<file path="config.mk">
export PLATFORM = asap7
export DESIGN_NAME = i2s_tx_scheduler
export DESIGN_NICKNAME = d
export VERILOG_FILES = /design/src/rtl/i2s_tx_scheduler.sv
export SDC_FILE = /design/constraint.sdc
export NUM_CORES = 1
export LEC_CHECK = 0
export BUFFER_PORTS_ARGS = -buffer_cell BUFx4_ASAP7_75t_R
export CORE_MARGIN = 1
export CORE_UTILIZATION = 35
export CORNER = BC
export DETAILED_ROUTE_END_ITERATION = 8
export SYNTH_ARGS = -nofsm -noshare
export SYNTH_HDL_FRONTEND = slang
export SYNTH_SLANG_ARGS = --single-unit
</file>
<file path="constraint.sdc">
# times in ps, capacitances in fF
create_clock -name sysclk -period 630 [get_ports sysclk]
set_clock_uncertainty 10 [all_clocks]
set_input_delay 126 -clock sysclk [delete_from_list [all_inputs] [get_ports sysclk]]
set_output_delay 126 -clock sysclk [all_outputs]
set_load 2 [all_outputs]
</file>
<file path="src/rtl/i2s_tx_scheduler.sv">
// Feeds the i2s_tx serializer one {left,right} pair per I2S frame from a small pair FIFO,
// holding the serializer in reset until enough pairs are buffered and draining it cleanly on stop.
module i2s_tx_scheduler #(
   parameter int ADDR_W      = 3,
   parameter int PRIME_LEVEL = 4
) (
   input  logic              sysclk,
   input  logic              rst_n,
   input  logic              enable,
   input  logic              mute,
   input  logic              flush,
   input  logic              s_valid,
   output logic              s_ready,
   input  logic [15:0]       s_left,
   input  logic [15:0]       s_right,
   input  logic              wclk_in,
   output logic              tx_rst,
   output logic [15:0]       din_left,
   output logic [15:0]       din_right,
   output logic [ADDR_W:0]   fifo_level,
   output logic              frame_strobe,
   output logic              underrun,
   input  logic              underrun_clr,
   output logic [1:0]        state
);

   localparam int              DEPTH   = 2**ADDR_W;
   localparam logic [ADDR_W:0] DEPTH_L = (ADDR_W+1)'(DEPTH);
   localparam logic [ADDR_W:0] PRIME_L = (ADDR_W+1)'(PRIME_LEVEL);

   typedef enum logic [1:0] {
      IDLE  = 2'd0,
      PRIME = 2'd1,
      RUN   = 2'd2,
      STOP  = 2'd3
   } state_t;

   state_t              state_q, state_d;
   logic                wclk_q;
   logic [ADDR_W-1:0]   wr_ptr_q, wr_ptr_d;
   logic [ADDR_W-1:0]   rd_ptr_q, rd_ptr_d;
   logic [ADDR_W:0]     level_q, level_d;
   logic [31:0]         mem_q [DEPTH];
   logic                tx_rst_q, tx_rst_d;
   logic [15:0]         din_left_q, din_left_d;
   logic [15:0]         din_right_q, din_right_d;
   logic                strobe_q, strobe_d;
   logic                underrun_q, underrun_d;

   logic fb, empty, full, push, pop, do_flush;

   // fb is one cycle after the wclk rise, so i2s_tx has already latched the previous right word
   assign fb       = wclk_in & ~wclk_q;
   assign empty    = (level_q == '0);
   assign full     = (level_q == DEPTH_L);
   assign push     = s_valid & ~full;
   assign do_flush = flush & (state_q == IDLE);
   assign pop      = fb & (state_q == RUN) & enable & ~empty;

   always_comb begin
      wr_ptr_d = wr_ptr_q;
      rd_ptr_d = rd_ptr_q;
      level_d  = level_q;
      if (do_flush) begin
         wr_ptr_d = '0;
         rd_ptr_d = '0;
         level_d  = '0;
      end else begin
         if (push) wr_ptr_d = wr_ptr_q + ADDR_W'(1);
         if (pop)  rd_ptr_d = rd_ptr_q + ADDR_W'(1);
         case ({push, pop})
            2'b10:   level_d = level_q + (ADDR_W+1)'(1);
            2'b01:   level_d = level_q - (ADDR_W+1)'(1);
            default: level_d = level_q;
         endcase
      end
   end

   always_comb begin
      state_d     = state_q;
      din_left_d  = din_left_q;
      din_right_d = din_right_q;
      strobe_d    = 1'b0;
      underrun_d  = underrun_q & ~underrun_clr;
      case (state_q)
         IDLE: begin
            din_left_d  = '0;
            din_right_d = '0;
            if (enable) state_d = PRIME;
         end
         PRIME: begin
            din_left_d  = '0;
            din_right_d = '0;
            if (!enable)               state_d = IDLE;
            else if (level_q >= PRIME_L) state_d = RUN;
         end
         RUN: begin
            if (fb) begin
               strobe_d = 1'b1;
               if (!enable) begin
                  state_d     = STOP;
                  din_left_d  = '0;
                  din_right_d = '0;
               end else if (!empty) begin
                  din_left_d  = mute ? 16'd0 : mem_q[rd_ptr_q][31:16];
                  din_right_d = mute ? 16'd0 : mem_q[rd_ptr_q][15:0];
               end else begin
                  din_left_d  = '0;
                  din_right_d = '0;
                  underrun_d  = 1'b1;
               end
            end
         end
         STOP: begin
            din_left_d  = '0;
            din_right_d = '0;
            if (fb) begin
               strobe_d = 1'b1;
               state_d  = IDLE;
            end
         end
         default: state_d = IDLE;
      endcase
      tx_rst_d = (state_d == IDLE) || (state_d == PRIME);
   end

   always_ff @(posedge sysclk or negedge rst_n) begin
      if (!rst_n) begin
         state_q     <= IDLE;
         wclk_q      <= 1'b0;
         wr_ptr_q    <= '0;
         rd_ptr_q    <= '0;
         level_q     <= '0;
         tx_rst_q    <= 1'b1;
         din_left_q  <= '0;
         din_right_q <= '0;
         strobe_q    <= 1'b0;
         underrun_q  <= 1'b0;
      end else begin
         state_q     <= state_d;
         wclk_q      <= wclk_in;
         wr_ptr_q    <= wr_ptr_d;
         rd_ptr_q    <= rd_ptr_d;
         level_q     <= level_d;
         tx_rst_q    <= tx_rst_d;
         din_left_q  <= din_left_d;
         din_right_q <= din_right_d;
         strobe_q    <= strobe_d;
         underrun_q  <= underrun_d;
      end
   end

   // Storage needs no reset: the pointers define what is valid
   always_ff @(posedge sysclk) begin
      if (push && !do_flush) mem_q[wr_ptr_q] <= {s_left, s_right};
   end

   assign s_ready      = ~full;
   assign fifo_level   = level_q;
   assign tx_rst       = tx_rst_q;
   assign din_left     = din_left_q;
   assign din_right    = din_right_q;
   assign frame_strobe = strobe_q;
   assign underrun     = underrun_q;
   assign state        = state_q;

endmodule

</file>
# After elaboration in Yosys (flattened, before gate mapping)
# Memories as Yosys holds them, arrays and structs flattened.
# Index checks and enable logic that the tools add are counted.
# word_totals
mem_count	1
mem_bits_rw	256
register_bits	48
out_inout_bits	42
# mem_list
memory	depth	word_bits	rd	rd_ports_with_merged_regs	write_ports	line	source
mem_q	8	32	1	0	1	43	logic [31:0] mem_q [DEPTH];
# classes
n_eq_ne	8
n_reduce_logical	11
order_cmp	1
addsub	4
n_mux	31
n_bitwise	11
# op_table
operator	n
two-way mux 16 bit	8
one-hot mux 16 bit (2 select lines)	2
two-way mux 2 bit	6
two-way mux 3 bit	4
two-way mux 1 bit	8
one-hot mux 2 bit (4 select lines)	1
one-hot mux 4 bit (2 select lines)	1
AND 1 bit	7
adder 3 x 1 -> 3 bit, second input constant	2
equality test 2 x 1 -> 1 bit, second input constant	3
equality test 2 bit, second input constant	3
adder 4 x 1 -> 4 bit, second input constant	1
equality test 4 bit, second input constant	1
>= comparator 4 x 3 -> 1 bit, second input constant	1
logical NOT 2 bit	2
logical NOT 4 bit	1
two-way mux 4 bit	1
inverter 1 bit	4
nonzero test 2 bit	2
subtractor 4 x 1 -> 4 bit, second input constant	1
nonzero test 3 bit	1
OR reduction 3 bit	1
inequality test 2 bit, second input constant	1
OR reduction 2 bit	1
3 further kinds	3

# Depth between registers and ports, before layout
# Gate-level depths: netlist of the first run.
# logic_depth
word_depth	8
depth_mapped	9
depth_no_buf	7

# Least setup slack after synthesis of the first run
# OpenSTA, ideal clock, no wires.
# synth_timing
path_type	input to register
start	input port wclk_in
end	register level_q[2] (netlist: fifo_level[2])
setup_slack_ps	323.9
arrival_time_ps	281.4
setup_ps	14.7
t_required_ps	605.3
cell_stages	8
cell_sequence	NAND2x1 > OR5x1 > BUFx3 > OR2x2 > FAx1 > OR3x1 > AND3x1 > OA21x2
# synth_via
elab_chain_len	7
# synth_lines
element	line	source
from (decl)	16	input logic wclk_in,
AND 1 bit (*)	53	assign fb = wclk_in & ~wclk_q;
AND 1 bit (*) (3 in a row)	58	assign pop = fb & (state_q == RUN) & enable & ~empty;
equality test 2 x 1 -> 1 bit or equality test 2 bit (tied branches)	71	case ({push, pop})
one-hot mux 4 bit (2 select lines)	71	
two-way mux 4 bit	64	if (do_flush) begin
to (signal assigned)	144	level_q <= level_d;
to (decl)	42	logic [ADDR_W:0] level_q, level_d;
# Mark *: on every way between the ends. The rest lies on a longest branch, timed or not.
# A chain may end at the register's enable or synchronous reset.

# Worst setup path after layout of the first run
# layout_timing
start	register rd_ptr_q[0]
end	register din_right_q[0] (netlist: din_right[0])
# layout_via
elab_chain_len	6
# layout_lines
element	line	source
from (decl)	41	logic [ADDR_W-1:0] rd_ptr_q, rd_ptr_d;
from (signal assigned)	143	rd_ptr_q <= rd_ptr_d;
memory (8 x 32 bit)	--	
two-way mux 16 bit	106	din_right_d = mute ? 16'd0 : mem_q[rd_ptr_q][15:0];
two-way mux 16 bit	104	end else if (!empty) begin
two-way mux 16 bit	100	if (!enable) begin
two-way mux 16 bit	98	if (fb) begin
one-hot mux 16 bit (2 select lines)	85	case (state_q)
to (signal assigned)	147	din_right_q <= din_right_d;
to (decl)	46	logic [15:0] din_right_q, din_right_d;
# Every way passes these cells. The select of a mux whose other input is x is not followed.

==> flow_summary.json, run 1 <==
{
  "fmax_mhz": 2674,
  "rsz0062_at_grt": "false",
  "wl_per_cell_um": 2.196,
  "fin_area_um2": 215.7,
  "reg2reg_setup_slack_ps": 256,
  "synth_top_area_share_pct": 36.63,
  "drt_wl_total_um": 3859,
  "grt_max_degree": 97,
  "ys.flop_type": "DFFHQNx1",
  "status": "complete, but fails checks",
  "avgSynthCellArea_um2": 0.1335,
  "irDropWorstVdd_mv": 3.556,
  "io_pins": 82,
  "clk_latency_ps": 68,
  "coreArea_um2": 578.7,
  "setup_violations": 0,
  "dieArea_um2": 682.7,
  "worstMarginPinSlew_ps": 371.1,
  "yosys-top-cells-area": "DFFHQNx1, NAND2x1, DFFASRHQNx1",
  "fin_ws_ps": 256.0,
  "yosysSeqAreaShare_pct": 45.56,
  "clock_tree.buffer_depth": 3,
  "crit_fanout": 96,
  "final_hold_viol_count": 0,
  "synth.largest_area_cell": "DFFHQNx1",
  "regArea_um2": 92.85,
  "syn_area_um2": 203.8,
  "initial_core_util_pct": 35.21,
  "vias": 12690,
  "drc_errors": 0,
  "overflow": 0,
  "hp-class": "flip-flop to flip-flop",
  "criticalPathCategory": "flip-flop to flip-flop",
  "r2r-start": "rd_ptr_q[0]$_DFFE_PN0P_",
  "first_pass_iters": 4,
  "yosys_warnings": 1,
  "num_antenna_cells": 0,
  "postCtsSetupBuffers": 0,
  "synth.distinct_cells": 35,
  "synth-seq-cells": 304,
  "crit_required_ps": 669,
  "max_cap_viol_count": 0,
  "min-delay-start": "mem_q[3][14]$_DFFE_PP_",
  "grt_pass1_vias": 11340,
  "grt_use_total_pct": 6.773,
  "critPathArrivalTime_ps": 413,
  "cts_made_buffers": 18,
  "netlist_top_cells_count": "NAND2x1, DFFHQNx1, INVx1, NOR2x1, OA21x2",
  "nets": 1608,
  "yosysMostFrequentCell": "NAND2x1",
  "areaGrowthSynthToFinish_pct": 5.852,
  "multi_input_area_um2": 90.72,
  "root_buffer": "BUFx8",
  "dpl_cell_area_um2": 207.7,
  "place_congestion": 0.5339,
  "die_w_um": 26.13,
  "ys_async_sr_fraction_pct": 15.79,
  "violations": "max-slew violations",
  "rows": 89,
  "slew_headroom_pct": -15.96,
  "dp_hpwl_um": 2167,
  "slew_violations": 46,
  "drive_gt1_share_pct": 32.05,
  "cp-start-kind": "flip-flop",
  "worstSetupEndpointType": "flip-flop",
  "cts_resized": 0,
  "cts_tree": "built",
  "port_buffers": 81,
  "p_per_area_nw_per_um2": 16280,
  "first_iter_violations": 240,
  "htreeDepth": 1,
  "ctsHoldBuffers": 0,
  "clkTransAtPathRegs_ps": 15,
  "clkSinkCount": 304,
  "fillers": 2694,
  "fin_crit_ps": 374.0,
  "startpoint": "rd_ptr_q[0]$_DFFE_PN0P_",
  "vias_per_cell": 7.221,
  "period_share_pct": 59.37,
  "synthCells": 1527,
  "p_leak_nw": 128.3,
  "grt_pass1_wl_um": 5986,
  "fin_setup_tns_ps": 0,
  "dp_slack_ps": 239.5,
  "fp.dieH_um": 26.13,
  "ant_nets": 0
}
[flip-flops by register name, indices dropped and copies added, names as in the netlist]
name and count:
din_right 16, frame_strobe 1, state 2, din_left 16, rd_ptr_q 3, underrun 1, fifo_level 4, wr_ptr_q 3
mem_q 256, tx_rst 1, wclk_q 1
[stage by stage]
step           instances  util (%)  hold slack [ps]  power [mW]
2_1_floorplan       1574         -            33.37       2.843
3_3_place_gp        1725     35.89            34.59       2.918
3_5_place_dp        1725     35.89            34.65       2.928
4_1_cts             1757     37.27            35.27       3.521
5_1_grt             1757     37.27            35.83       3.634
6_report            1757     37.27            35.19       3.512
[final timing paths]
check / end / cells past startpoint
hold / removal: mem_q[3][14]$_DFFE_PP_ / 2
max in group asynchronous: tx_rst$_DFF_PN1_ / 1
hold reg to reg: mem_q[3][14]$_DFFE_PP_ / 2
setup reg to reg: din_right[0]$_DFFE_PN0P_ / 5
setup / recovery: din_right[0]$_DFFE_PN0P_ / 5
min in group asynchronous: din_right[7]$_DFFE_PN0P_ / 1
[critical path: stages, from the launching register on]
cell         delay (ps)
DFFASRHQNx1          83
BUFx6f               37
NAND2x1              50
OA211x2              26
OR3x1                15
AO32x1               18
[final cells by class]
type	instances	area share (%)
Clock inverter	4	0.2839
Clock buffer	28	3.413
Sequential cell	304	43.04
Tap cell	178	2.406
Timing Repair Buffer	88	4.170
Tie cell	48	0.9733
Multi-Input combinational cell	927	42.05
Inverter	180	3.657
[layout by cell type (no fill, tap or decap), types with 2 or more instances in the layout]
cell,n
NAND2x1,257
DFFHQNx1,256
INVx1,179
NOR2x1,132
OA21x2,131
OA211x2,130
AO21x2,103
BUFx4,81
OR3x1,69
DFFASRHQNx1,48
TIEHIx1,48
AO32x1,33
AO21x1,30
BUFx16f,16
AND3x1,7
AND2x2,5
BUFx3,5
AND4x2,4
XNOR2x2,4
BUFx12,4
OR5x1,3
OR5x2,3
BUFx8,3
BUFx2,3
NAND3x1,2
OR2x2,2
OAI21x1,2
AOI21x1,2
INVx3,2
BUFx6f,2
[layer usage]
metal / wire (um) / GRT usage [%]
M2: 1636 / 16.05
M3: 1882 / 14.03
M4: 241 / 1.540
M5: 98 / 1.247
M6: 0 / 0
M7: 0 / 0
[where the power goes]
| part | internal [mW] | switching [mW] |
|---|---|---|
| sequential | 1.28 | 0.261 |
| clock | 0.332 | 0.268 |
| combinational | 0.817 | 0.554 |
[cell families after synthesis]
logic type      Yosys count  synth area share (%)
flops                   304                 45.56
xor+xnor                  5                0.3935
simple gates            488                 21.28
compound gates          433                 22.70
buf+inv                 295                 9.938
other cells               1               0.02146
fa+ha+maj                 1                0.1002
(Power assumes the default switching activity.)
==> run 2, diff against run 1 <==
--- a/config.mk
+++ b/config.mk
@@ -5,6 +5,7 @@
 export SDC_FILE = /design/constraint.sdc
 export NUM_CORES = 1
 export LEC_CHECK = 0
+export ABC_AREA = 1
 export BUFFER_PORTS_ARGS = -buffer_cell BUFx4_ASAP7_75t_R
 export CORE_MARGIN = 1
 export CORE_UTILIZATION = 35
==> constraint.sdc (replaced) <==
# times in ps, capacitances in fF
create_clock -name sysclk -period 340 [get_ports sysclk]
set_clock_uncertainty 10 [all_clocks]
set_input_delay 68 -clock sysclk [delete_from_list [all_inputs] [get_ports sysclk]]
set_output_delay 68 -clock sysclk [all_outputs]
set_load 2 [all_outputs]
==> run 2 against run 1 <==
The run now ends clean. Sequential share of layout area fell by 0.99 points. Highest routed layer unchanged. Cell count rose by 3.9%. Area after synthesis rose by 0.28%. Fmax rose by 34%. Clock power rose by 73%. Final area rose by 2.4%. Wire length rose by 13%. Worst setup slack got worse by 200 ps. Sequential power rose by 73%.
==> flow_summary.json, run 2 <==
{
  "drt_wl_total_um": 4349,
  "synth.largest_area_cell": "DFFHQNx1",
  "period_share_pct": 82.25,
  "power_mw": 5.645,
  "port_buffers": 81,
  "wl_per_cell_um": 2.383,
  "slew_violations": 0,
  "slew_headroom_pct": 44.53,
  "fin_util_pct": 38.15,
  "vias_per_cell": 7.269,
  "ys_async_sr_fraction_pct": 15.79,
  "synthSimpleGateAreaFrac_pct": 17.90,
  "grt_pass1_vias": 11870,
  "io_pins": 82,
  "fp.dieH_um": 26.16,
  "htreeDepth": 1,
  "fin_area_um2": 220.8,
  "worstMarginPinSlew_ps": 177.5,
  "final_cell_mix": "DFFHQNx1, NAND2x1, INVx1, AO21x1, OA21x2",
  "syn_area_um2": 204.4,
  "synth_top_area_share_pct": 36.53,
  "fin_crit_ps": 279.6,
  "root_buffer": "BUFx8",
  "r2r-start": "state[1]$_DFF_PN0_",
  "final_cells": 1825,
  "crit_fanout": 17,
  "coreArea_um2": 578.7,
  "clkTransAtPathRegs_ps": 14,
  "cts_tree": "built",
  "rr_worst_depth": 7,
  "synth_comb_area_leader": "compound AO/OA/AOI/OAI gates",
  "status": "complete, no violations",
  "p_leak_nw": 130.9,
  "yosysMostFrequentCell": "DFFHQNx1",
  "largest_reg_flops": 256,
  "hp-class": "input pin to flip-flop",
  "ys.flop_type": "DFFHQNx1",
  "irDropWorstVdd_mv": 6.210,
  "netlist_top_cells_count": "DFFHQNx1, NAND2x1, INVx1, AO21x1, OA21x2",
  "ant_nets": 0,
  "fin_ws_ps": 60.37,
  "dieArea_um2": 684.5,
  "grt_pass1_wl_um": 6578,
  "vias": 13270,
  "yosys.area_share.adder_pct": 0.09989,
  "r2r-end": "mem_q[1][20]$_DFFE_PP_",
  "synth.distinct_cells": 36,
  "nets": 1676,
  "drc_errors": 0,
  "hold_end": "wclk_q$_DFF_PN0_",
  "yosys-top-cells-area": "DFFHQNx1, NAND2x1, DFFASRHQNx1",
  "dp_hpwl_um": 2702,
  "die_w_um": 26.16,
  "reg2reg_setup_slack_ps": 60,
  "fmax_mhz": 3576,
  "final_hold_viol_count": 0,
  "placedCellCount": 1792,
  "initial_core_util_pct": 35.31,
  "regArea_um2": 92.85,
  "overflow": 0,
  "yosysSeqAreaShare_pct": 45.43,
  "cp-start-kind": "flip-flop",
  "avgSynthCellArea_um2": 0.1320,
  "first_pass_iters": 4,
  "grt_max_degree": 61,
  "min-delay-start": "wclk_in",
  "dp_slack_ps": 52.65,
  "max_cap_viol_count": 0,
  "fillers": 2767,
  "dpl_cell_area_um2": 213.4,
  "drive_gt1_share_pct": 25.26,
  "cts_made_buffers": 18,
  "criticalPathCategory": "flip-flop to flip-flop",
  "hold_slack_ps": 6.883,
  "clkSinkCount": 304,
  "place_congestion": 0.5426,
  "yosys_warnings": 1,
  "fin_setup_tns_ps": 0,
  "first_iter_violations": 310,
  "crit_required_ps": 386,
  "synth-seq-cells": 304,
  "clk_latency_ps": 68,
  "num_antenna_cells": 0,
  "grt_use_total_pct": 7.597,
  "setup_violations": 0,
  "largest_register": "mem_q",
  "hold_path_depth": 2,
  "synth_compound_area_share_pct": 26.24,
  "cts_resized": 0,
  "rows": 89,
  "p_per_area_nw_per_um2": 25560,
  "rsz0062_at_grt": "false",
  "synthCells": 1548,
  "worstSetupEndpointType": "flip-flop",
  "multi_input_area_um2": 91.14,
  "areaGrowthSynthToFinish_pct": 8.048,
  "final_common_cell": "DFFHQNx1",
  "critPathArrivalTime_ps": 325,
  "clock_tree.buffer_depth": 3,
  "synth_xor_area_share_pct": 0.3139
}
## run 2: how the worst max path moves through the flow
stage | from | to | slack (ps) | cells after the start
2_1_floorplan | flush | fifo_level[2]$_DFFE_PN0P_ | 104 | 8
3_3_place_gp | flush | mem_q[5][21]$_DFFE_PP_ | 55 | 8
3_5_place_dp | flush | mem_q[5][21]$_DFFE_PP_ | 53 | 8
4_1_cts | fifo_level[2]$_DFFE_PN0P_ | mem_q[1][23]$_DFFE_PP_ | 65 | 8
5_1_grt | fifo_level[2]$_DFFE_PN0P_ | mem_q[1][24]$_DFFE_PP_ | 54 | 8
6_report | state[1]$_DFF_PN0_ | mem_q[1][20]$_DFFE_PP_ | 60 | 7
## run 2: per-layer routing
layer	up-vias	GRT usage, %	wire length [um]
M3	574	15.09	2019
M2	7480	19.44	1925
M7	-	0	0
M6	0	0	0
M4	80	1.332	331
M5	0	1.084	73
M1	5132	-	-
## run 2: cell type report
type                            count  area share [%]
Clock buffer                       27           3.011
Clock inverter                      5          0.2971
Inverter                          216           4.332
Multi-Input combinational cell    927           41.28
Sequential cell                   304           42.05
Tap cell                          178           2.351
Tie cell                           48          0.9509
Timing Repair Buffer              120           5.732
## run 2: logic make-up after synthesis
kind of cell	count (synthesis)
flip-flops	304
AO/OA/AOI/OAI	516
adder cells (fa/ha/maj)	1
other	1
buffers and inverters	316
XOR/XNOR	4
AND/OR/NAND/NOR	406
## run 2: repair_timing
item / CTS / global route
hold endpoints to repair: 1 / 0
setup buffers: 0 / 0
hold buffers: 1 / 0
## run 2: power breakdown
part           switching (mW)  leakage (nW)  internal (mW)
Sequential              0.324          43.3           2.33
Combinational           0.898          80.9           1.05
Clock                   0.493          6.82          0.547
## run 2: critical path, stage by stage, from the launching register on
cell	delay (ps)
DFFASRHQNx1	60
AND3x4	34
INVx2	13
NAND2x2	17
OR4x2	61
BUFx6f	30
NAND2x1	12
OA21x2	16
